--- config.mk ---
export PLATFORM = asap7
export DESIGN_NAME = avg_block_stream
export DESIGN_NICKNAME = d
export VERILOG_FILES = /design/src/rtl/avg_block_stream.sv
export SDC_FILE = /design/constraint.sdc
export NUM_CORES = 1
export LEC_CHECK = 0
export BUFFER_PORTS_ARGS = -buffer_cell BUFx4_ASAP7_75t_R
export CAP_MARGIN = 20
export CORE_MARGIN = 1.5
export CORE_UTILIZATION = 45
export CORNER = WC
export DETAILED_ROUTE_END_ITERATION = 8
export PLACE_DENSITY = 0.68
export SLEW_MARGIN = 20
export SYNTH_ARGS = -nofsm -noshare
export SYNTH_HDL_FRONTEND = slang
export SYNTH_SLANG_ARGS = --single-unit
--- constraint.sdc ---
# times in ps, capacitances in fF
create_clock -name clk -period 765 [get_ports clk]
set_input_delay 38.25 -clock clk [delete_from_list [all_inputs] [get_ports clk]]
set_output_delay 38.25 -clock clk [all_outputs]
set_load 1 [all_outputs]
--- src/rtl/avg_block_stream.sv ---
// Streaming block averager: sums groups of 2**LOG2_N samples at WIDTH+LOG2_N bits
// and emits the shifted (optionally rounded) mean over a valid/ready handshake.
module avg_block_stream #(
  parameter int WIDTH  = 4,
  parameter int LOG2_N = 1,
  parameter int ROUND  = 0
) (
  input  logic             clk,
  input  logic             rst_n,
  input  logic             in_valid,
  output logic             in_ready,
  input  logic [WIDTH-1:0] in_data,
  output logic             out_valid,
  input  logic             out_ready,
  output logic [WIDTH-1:0] out_data
);

  localparam int AW = WIDTH + LOG2_N;
  localparam logic [AW-1:0]     RND  = (ROUND != 0) ? (AW'(1) << (LOG2_N - 1)) : '0;
  localparam logic [LOG2_N-1:0] LAST = '1;

  typedef enum logic {
    ACCUM,
    HOLD
  } state_t;

  state_t            state_q, state_d;
  logic [AW-1:0]     acc_q, acc_d;
  logic [LOG2_N-1:0] cnt_q, cnt_d;
  logic [WIDTH-1:0]  res_q, res_d;
  logic [AW-1:0]     sum;
  logic              accept;

  assign in_ready  = (state_q == ACCUM);
  assign out_valid = (state_q == HOLD);
  assign out_data  = res_q;

  // The closing sum folds in the last sample and the rounding bias at full width.
  always_comb begin
    state_d = state_q;
    acc_d   = acc_q;
    cnt_d   = cnt_q;
    res_d   = res_q;
    accept  = in_valid && (state_q == ACCUM);
    sum     = acc_q + AW'(in_data) + RND;
    case (state_q)
      ACCUM: begin
        if (accept) begin
          if (cnt_q == LAST) begin
            res_d   = WIDTH'(sum >> LOG2_N);
            acc_d   = '0;
            cnt_d   = '0;
            state_d = HOLD;
          end else begin
            acc_d = acc_q + AW'(in_data);
            cnt_d = cnt_q + LOG2_N'(1);
          end
        end
      end
      HOLD: begin
        if (out_ready) begin
          state_d = ACCUM;
        end
      end
      default: state_d = ACCUM;
    endcase
  end

  always_ff @(posedge clk or negedge rst_n) begin
    if (!rst_n) begin
      state_q <= ACCUM;
      acc_q   <= '0;
      cnt_q   <= '0;
      res_q   <= '0;
    end else begin
      state_q <= state_d;
      acc_q   <= acc_d;
      cnt_q   <= cnt_d;
      res_q   <= res_d;
    end
  end

endmodule

==> out/metrics.cfg, run 1 <==
[global_routing]
grt_usage = 0.0379
grt_max_degree = 11
grt_pass1_vias = 641
grt_pass1_wl_um = 284
globalRouteOverflowTotal = 0

[yosys]
synth_compound_area_frac = 0.194
ys.warnings.count = 1
ys_ff_latch = 11
synth_adder_area_share = 0.0795
synth_common_cells = 12 x INVx1, 11 x DFFASRHQNx1, 7 x AO21x1
yosys.cell_count.top_type = INVx1
synth_comb_area_leader = compound AO/OA/AOI/OAI gates
synthCells = 72
syn_avg_cell_area_um2 = 0.140
post-synth-top-area-fraction = 0.413
synth_async_sr_flop_share = 1.00
synth-simple-area-share = 0.175
yosys.area.top_type = DFFASRHQNx1
synth_cell_types = 27
syn_area_um2 = 10.1
yosys.area_share.xor_xnor = 0.0477
synth_seq_area_share = 0.413
dominantRegCellSynth = DFFASRHQNx1
yosys-top-cells-area = DFFASRHQNx1 41%, AO21x1 6.1%, OA21x2 6.1%

[sta]
setup-violations-final = 0
fin_ws_ps = 300
hold_viol_final = 0
finalCritPeriodShare = 0.608
max_clock_freq_mhz = 2150
relSlewSlack = 0.616
worstMarginPinSlew_ps = 123
slew_viol_final = 0
rsz0062_at_grt = no
finalCriticalPeriod_ps = 465
skew_ps = 4.87
fin_setup_tns_ps = 0

[place]
dp_hpwl_um = 138
pre_cts_slack_ps = 303
io_buffers = 13
dp_cells = 128
place_congestion = 0.469

[route]
drc = 0
num_vias = 727
first_pass_iters = 2
drt_iter0_drc = 15
routedWlPerCell_um = 1.29
via_per_inst = 5.35
drt-total-wl_um = 175
antenna_left = 0

[die]
core_area_um2 = 21.6
pin_count = 14
die_w_um = 7.74
placementRows = 17
die_area_um2 = 59.8
start_util = 0.468
die_h_um = 7.74

[critical_path]
start_kind = register
crit_arrival_ps = 499
end_kind = register
required_ps = 798
worstPathMaxFanout = 3
critPathKind = register to register

[layout]
drive_gt1_frac = 0.441
final_nets = 113
multi_input_area_um2 = 5.00
area_delta_synth_final_pct = 33.0
stdcell_count = 136
n_fill_cell = 114
seqCellArea_um2 = 4.17
num_antenna_cells = 0

[cts]
cts_max_level = 1
cts_resized = 0
cts_buffers = 3
clk_pin_slew_ps = 35
insertion_delay_ps = 60
clock-sinks = 11
cts_tree = built
cts_setup_buffers = 0
cts_root_buf = BUFx2
ctsLongestPathBuffers = 2

[power]
p_int_w = 0.0000555
power.leakage_nw = 127
swShare = 0.350
pwr-share-comb = 0.513
power.density_nw_per_um2 = 6380
p_seq_frac = 0.345
netSwitchingPower_w = 0.0000299
vdd_drop_max_v = 0.00226
power.total_w = 0.0000856
clkPwrFrac = 0.141

[min_path]
hold_class = input port to register

[flow_run]
maxCapViolations = 0

[outcome]
status = complete, no violations

sequential cells by signal, indices dropped and copies added (netlist names):
| register | flops |
|---|---|
| acc_q | 5 |
| out_data | 4 |
| cnt_q | 1 |
| out_valid | 1 |
cells in the final DEF (no fill, tap or decap), types with 2 or more instances in the layout:
cell | synthesis | routed
DFFASRHQNx1 | 11 | 11
AND3x1 | 5 | 5
MAJx2 | 3 | 3
INVx1 | 12 | 12
TIEHIx1 | 1 | 11
NAND2x1 | 2 | 2
OA21x2 | 6 | 6
BUFx4 | 0 | 13
NOR2x1 | 2 | 2
XNOR2x2 | 2 | 2
BUFx2 | 0 | 7
AND2x2 | 3 | 3
FAx1 | 2 | 2
AO21x1 | 7 | 7
INVx2 | 2 | 2
timing repair:
action                                  CTS  global route
endpoints found under the hold margin    12             0
endpoints found under the setup margin    0             0
hold buffers                              4             0
power by group through the flow:
stage | Sequential (W) | Combinational [W] | Clock (W)
floorplan | 0.0000280 | 0.0000363 | 0
global placement | 0.0000299 | 0.0000436 | 0
detailed placement | 0.0000300 | 0.0000438 | 0
CTS | 0.0000296 | 0.0000442 | 0.0000122
global route | 0.0000300 | 0.0000460 | 0.0000127
finish | 0.0000296 | 0.0000439 | 0.0000121
through the flow:
step                      area [um^2]  hold slack (ps)   util
after floorplan                  10.5             10.0      -
after global placement           12.7             46.0  0.589
after detailed placement         12.7             46.1  0.589
after CTS                        13.4             14.2  0.622
after global routing             13.4             11.7  0.622
final                            13.4             14.7  0.622
area by class of cell:
class	instances	area share
Inverter	15	0.0543
Timing Repair Buffer	17	0.121
Multi-Input combinational cell	44	0.373
Sequential cell	11	0.311
Tap cell	34	0.0739
Tie cell	11	0.0359
Clock buffer	4	0.0315
cell families (layout without fill, tap and decap cells):
kind of cell	Yosys count	after routing
simple gates	18	18
other cells	1	11
buf+inv	16	36
flops	11	11
compound gates	18	18
xor+xnor	3	3
fa+ha+maj	5	5
worst max-delay path, stage by stage, from the launching register on:
cell         delay (ps)
DFFASRHQNx1         101
INVx1                24
AND2x2               36
FAx1                 64
FAx1                 52
XOR2x2               68
AND3x1               38
OA21x2               32
AO21x2               24
metal layers:
layer / routed length, um / GRT usage / vias up
M1: - / - / 280
M2: 68 / 0.0905 / 387
M3: 76 / 0.0605 / 49
M4: 18 / 0.0140 / 11
M5: 11 / 0.0235 / 0
M6: 0 / 0 / 0
M7: 0 / 0 / -
final timing paths:
path / startpoint / to / slack, ps / cells after the start
setup / recovery: acc_q[0] / acc_q[3] / 300 / 8
hold / removal: out_ready / out_valid / 15 / 3
setup reg to reg: acc_q[0] / acc_q[3] / 300 / 8
hold reg to reg: out_data[1] / out_data[1] / 102 / 2
max in group asynchronous: rst_n / acc_q[2] / 686 / 4
min in group asynchronous: rst_n / acc_q[0] / 17 / 3
Note: power is estimated with default switching activity, not from simulation.
==> run 2, diff against run 1 <==
- clock period: 765 -> 430 ps (I/O delays scaled with it)
==> run 2 against run 1 <==
- power is 73% higher
- worst hold slack worse by 1.1 ps
- combinational power is 83% higher
- global-route usage is 0.42 points higher
- non-clock buffer count is 2 higher
- clock skew is 0.61 ps lower
- first-iteration DRC count is 110% higher
- via count is 1.7% higher
- clock power is 27% higher
- sequential share of layout area hardly changed
- cell count is 1.5% higher
==> out/metrics.cfg, run 2 (same netlist as run 1, synthesis figures left out) <==
[critical_path]
end_kind = register
crit_path_max_incr_delay_ps = 91
cp_top_family = adder cells
start_kind = register
worstPathMaxFanout = 3
crit_arrival_ps = 460
required_ps = 463
crit_path_cell_trace = INVx1 > AND2x2 > FAx1 > FAx1 > XOR2x2 > AND3x1 > OA21x2 > AO21x2
slowest_stage = DFFASRHQNx1
critPathKind = register to register
rrSetupSlack_ps = 3
critPathMostFrequentCell = FAx1
crit_buf_inv = 1

[route]
via_per_inst = 5.36
drt-total-wl_um = 186
routedWlPerCell_um = 1.35
antenna_left = 0
drc = 0
first_pass_iters = 2
num_vias = 739
drt_iter0_drc = 31

[power]
swShare = 0.363
vdd_drop_max_v = 0.00376
netSwitchingPower_w = 0.0000538
pwr-share-comb = 0.542
clkPwrFrac = 0.104
p_seq_frac = 0.355
p_int_w = 0.0000942
power.leakage_nw = 126
power.density_nw_per_um2 = 11000

[cts]
clk_pin_slew_ps = 33
ctsLongestPathBuffers = 2
cts_setup_buffers = 0
cts_max_level = 1
clock-sinks = 11
cts_tree = built
insertion_delay_ps = 60
cts_buffers = 3
cts_root_buf = BUFx2

[sta]
skew_ps = 4.26
hold_viol_final = 0
rsz0062_at_grt = yes
slew_viol_final = 0
relSlewSlack = 0.635
setup-violations-final = 0
finalCritPeriodShare = 0.993
max_clock_freq_mhz = 2340
whs_ps = 13.6
worstMarginPinSlew_ps = 117
finalCriticalPeriod_ps = 427

[place]
place_congestion = 0.462
place_area_um2 = 12.8
dp_hpwl_um = 143
io_buffers = 13

[die]
placementRows = 17
start_util = 0.468
die_w_um = 7.74
pin_count = 14
die_h_um = 7.74
die_area_um2 = 59.8
core_area_um2 = 21.6

[layout]
mostFrequentLayoutCells = 13 x BUFx4, 12 x INVx1, 11 x DFFASRHQNx1, 11 x TIEHIx1, 10 x BUFx2
num_antenna_cells = 0
area_delta_synth_final_pct = 33.1
layout_commonest_cell = BUFx4
final_nets = 115
largest_reg_flops = 5
drive_gt1_frac = 0.452
n_fill_cell = 118
final_util = 0.623
design_area_um2 = 13.4
largest_register = acc_q

[global_routing]
grt_pass1_vias = 681
grt_max_degree = 12
globalRouteOverflowTotal = 0
grt_usage = 0.0422
grt_pass1_wl_um = 310

[flow_run]
maxCapViolations = 0

[min_path]
hold_class = input port to async pin

[outcome]
status = complete, no violations

run 2: repair_timing:
action / 4_1_cts / 5_1_grt
endpoints found under the hold margin: 12 / 0
hold buffers: 4 / 0
resized for setup: 0 / 0
setup endpoints to repair: 0 / 1
run 2: final timing paths:
kind	startpoint	to	depth (start not counted)
worst min-delay path	rst_n	acc_q[2]	3
min in group clk	in_valid	acc_q[1]	3
max in group asynchronous	rst_n	acc_q[0]	3
worst min register to register	out_data[1]	out_data[1]	2
worst max-delay path	acc_q[0]	acc_q[3]	8
worst max register to register	acc_q[0]	acc_q[3]	8
run 2: per-layer routing:
| metal | vias up | wire length, um | track usage |
|---|---|---|---|
| M7 | - | 0 | 0 |
| M6 | 0 | 0 | 0 |
| M5 | 0 | 12 | 0.0306 |
| M4 | 11 | 19 | 0.0175 |
| M3 | 44 | 86 | 0.0790 |
| M2 | 400 | 67 | 0.0811 |
| M1 | 284 | - | - |
run 2: area by class of cell:
class | count | area [um^2] | share of cell area
multi-input combinational | 44 | 5.00 | 0.372
sequential | 11 | 4.17 | 0.311
timing repair buffer | 19 | 1.76 | 0.131
tap | 34 | 0.991 | 0.0738
inverter | 15 | 0.729 | 0.0543
tie | 11 | 0.481 | 0.0358
clock buffer | 4 | 0.292 | 0.0217
run 2: worst reg2reg max path, stage delays in order (launching register included):
cell         delay [ps]
DFFASRHQNx1          91
INVx1                20
AND2x2               34
FAx1                 49
FAx1                 46
XOR2x2               67
AND3x1               39
OA21x2               32
AO21x2               23
run 2: power by group through the flow:
stage / clock (W) / combinational, W / sequential, W
2_1_floorplan: 0 / 0.0000646 / 0.0000498
3_3_place_gp: 0 / 0.0000794 / 0.0000528
3_5_place_dp: 0 / 0.0000801 / 0.0000530
4_1_cts: 0.0000159 / 0.0000810 / 0.0000524
5_1_grt: 0.0000171 / 0.0000845 / 0.0000533
6_report: 0.0000154 / 0.0000802 / 0.0000525
run 2: metrics by stage:
| step | total power [W] | setup WS [ps] | instances | TNS (ps) |
|---|---|---|---|---|
| floorplan | 0.000114 | -14.6 | 82 | -14.6 |
| global placement | 0.000132 | 14.6 | 130 | 0 |
| detailed placement | 0.000133 | 6.68 | 130 | 0 |
| CTS | 0.000149 | 3.01 | 138 | 0 |
| global route | 0.000155 | -11.1 | 138 | -11.1 |
| finish | 0.000148 | 2.81 | 138 | 0 |
==> run 3, diff against run 2 <==
- SETUP_SLACK_MARGIN: default -> 15.0
==> run 3 against run 2 <==
- combinational power barely moved
- cell count unchanged
- the flow now finishes with violations (setup timing)
- register-to-register slack lost 4 ps
- power is 0.13% lower
- clock power barely moved
==> out/metrics.cfg, run 3 (same netlist as run 1, synthesis figures left out) <==
[critical_path]
crit_path_max_incr_delay_ps = 92
cp-endpoint = acc_q[3]
setup.worst_path.start = acc_q[0]
rr_startpoint = acc_q[0]
start_kind = register
cp_top_family = adder cells
worstPathMaxFanout = 3
crit_arrival_ps = 463
crit_path_cell_trace = INVx1 > AND2x2 > FAx1 > FAx1 > XOR2x2 > AND3x1 > OA21x2 > AO21x2
worst-path-stages = 8
required_ps = 461
critPathKind = register to register
slowest_stage = DFFASRHQNx1
critPathMostFrequentCell = FAx1
end_kind = register
rr_worst_depth = 8
rrSetupSlack_ps = -1
crit_buf_inv = 1
reg2reg_to = acc_q[3]

[sta]
fin_ws_ps = -1.46
finalCritPeriodShare = 1.00
hold_viol_final = 0
rsz0062_at_grt = yes
setup-violations-final = 1
max_clock_freq_mhz = 2320
relSlewSlack = 0.646
skew_ps = 4.35
finalCriticalPeriod_ps = 431
fin_setup_tns_ps = -1.46
slew_viol_final = 0
worstMarginPinSlew_ps = 113

[route]
drt_iter0_drc = 36
via_per_inst = 5.22
routedWlPerCell_um = 1.36
num_vias = 721
first_pass_iters = 2
wl_m3_um = 90
antenna_left = 0
drt-m2-wl_um = 73
wl_m4_um = 12
drt-total-wl_um = 187
drc = 0
highest_layer = M5

[flow_run]
maxCapViolations = 0

[cts]
cts_resized = 0
cts_buffers = 3
cts_tree = built
clk_pin_slew_ps = 33
ctsLongestPathBuffers = 2
clock-sinks = 11
cts_root_buf = BUFx2
cts_setup_buffers = 0
insertion_delay_ps = 58
cts_max_level = 1

[power]
power.total_w = 0.000148
power.density_nw_per_um2 = 11000
power.leakage_nw = 126
netSwitchingPower_w = 0.0000536
vdd_drop_max_v = 0.00403
pwr-share-comb = 0.544
p_int_w = 0.0000942
clkPwrFrac = 0.102
p_seq_frac = 0.354
swShare = 0.362

[outcome]
status = finished with violations
violations = setup timing

[layout]
design_area_um2 = 13.4
drive_gt1_frac = 0.452
area_delta_synth_final_pct = 33.1
n_fill_cell = 117
mostFrequentLayoutCells = 13 x BUFx4, 12 x INVx1, 11 x DFFASRHQNx1, 11 x TIEHIx1, 10 x BUFx2
largest_register = acc_q
final_util = 0.623
stdcell_count = 138
final_nets = 115
num_antenna_cells = 0
largest_reg_flops = 5
layout_commonest_cell = BUFx4

[place]
place_area_um2 = 12.8
dp_cells = 130
dp_hpwl_um = 148
place_congestion = 0.460
io_buffers = 13

[die]
core_area_um2 = 21.6
placementRows = 17
die_w_um = 7.74
die_h_um = 7.74
start_util = 0.468
die_area_um2 = 59.8
pin_count = 14

[global_routing]
grt_pass1_wl_um = 308
grt_max_degree = 12
globalRouteOverflowTotal = 0
grt_pass1_vias = 687
grt_usage = 0.0406

[min_path]
hold_class = input port to async pin

[run 3: cell counts in the layout (fill, tap and decap cells not counted)]
No cell type changed its count.
[run 3: stage by stage]
step	hold WS [ps]	setup WS, ps
global route	12.9	-12.7
CTS	14.7	-1.91
floorplan	-6.75	-14.6
global placement	29.2	14.7
detailed placement	29.9	5.54
finish	14.4	-1.46
[run 3: routing by layer]
| metal | up-vias | track usage |
|---|---|---|
| M7 | - | 0 |
| M6 | 0 | 0 |
| M5 | 0 | 0.0206 |
| M4 | 11 | 0.0126 |
| M3 | 33 | 0.0806 |
| M2 | 393 | 0.0843 |
| M1 | 284 | - |
[run 3: worst min-delay path by stage]
stage	from	slack, ps	endpoint	depth (start not counted)
after CTS	rst_n	15	out_data[2]	3
after floorplan	rst_n	-7	acc_q[0]	0
after global routing	rst_n	13	out_data[2]	3
after detailed placement	rst_n	30	out_data[1]	1
after global placement	rst_n	29	out_data[0]	1
final	rst_n	14	out_data[2]	3
[run 3: layout make-up]
type	instances	area [um^2]	area share
clock buffers	4	0.292	0.0217
inverters	15	0.729	0.0543
multi-input cells	44	5.00	0.372
flip-flops and latches	11	4.17	0.311
well taps	34	0.991	0.0738
tie cells	11	0.481	0.0358
repair buffers	19	1.76	0.131
[run 3: tightest hold or removal path: stages]
cell and delay, ps:
BUFx2 19, BUFx4 30, BUFx2 50
[run 3: timing repair]
item	4_1_cts	5_1_grt
hold buffers	4	0
setup endpoints to repair	1	2
endpoints found under the hold margin	12	0
[run 3: power groups by stage]
| stage | clock network [W] | registers [W] | logic, W |
|---|---|---|---|
| after global routing | 0.0000164 | 0.0000532 | 0.0000847 |
| after detailed placement | 0 | 0.0000530 | 0.0000803 |
| after floorplan | 0 | 0.0000498 | 0.0000646 |
| final | 0.0000151 | 0.0000524 | 0.0000804 |
| after global placement | 0 | 0.0000528 | 0.0000795 |
| after CTS | 0.0000156 | 0.0000525 | 0.0000813 |
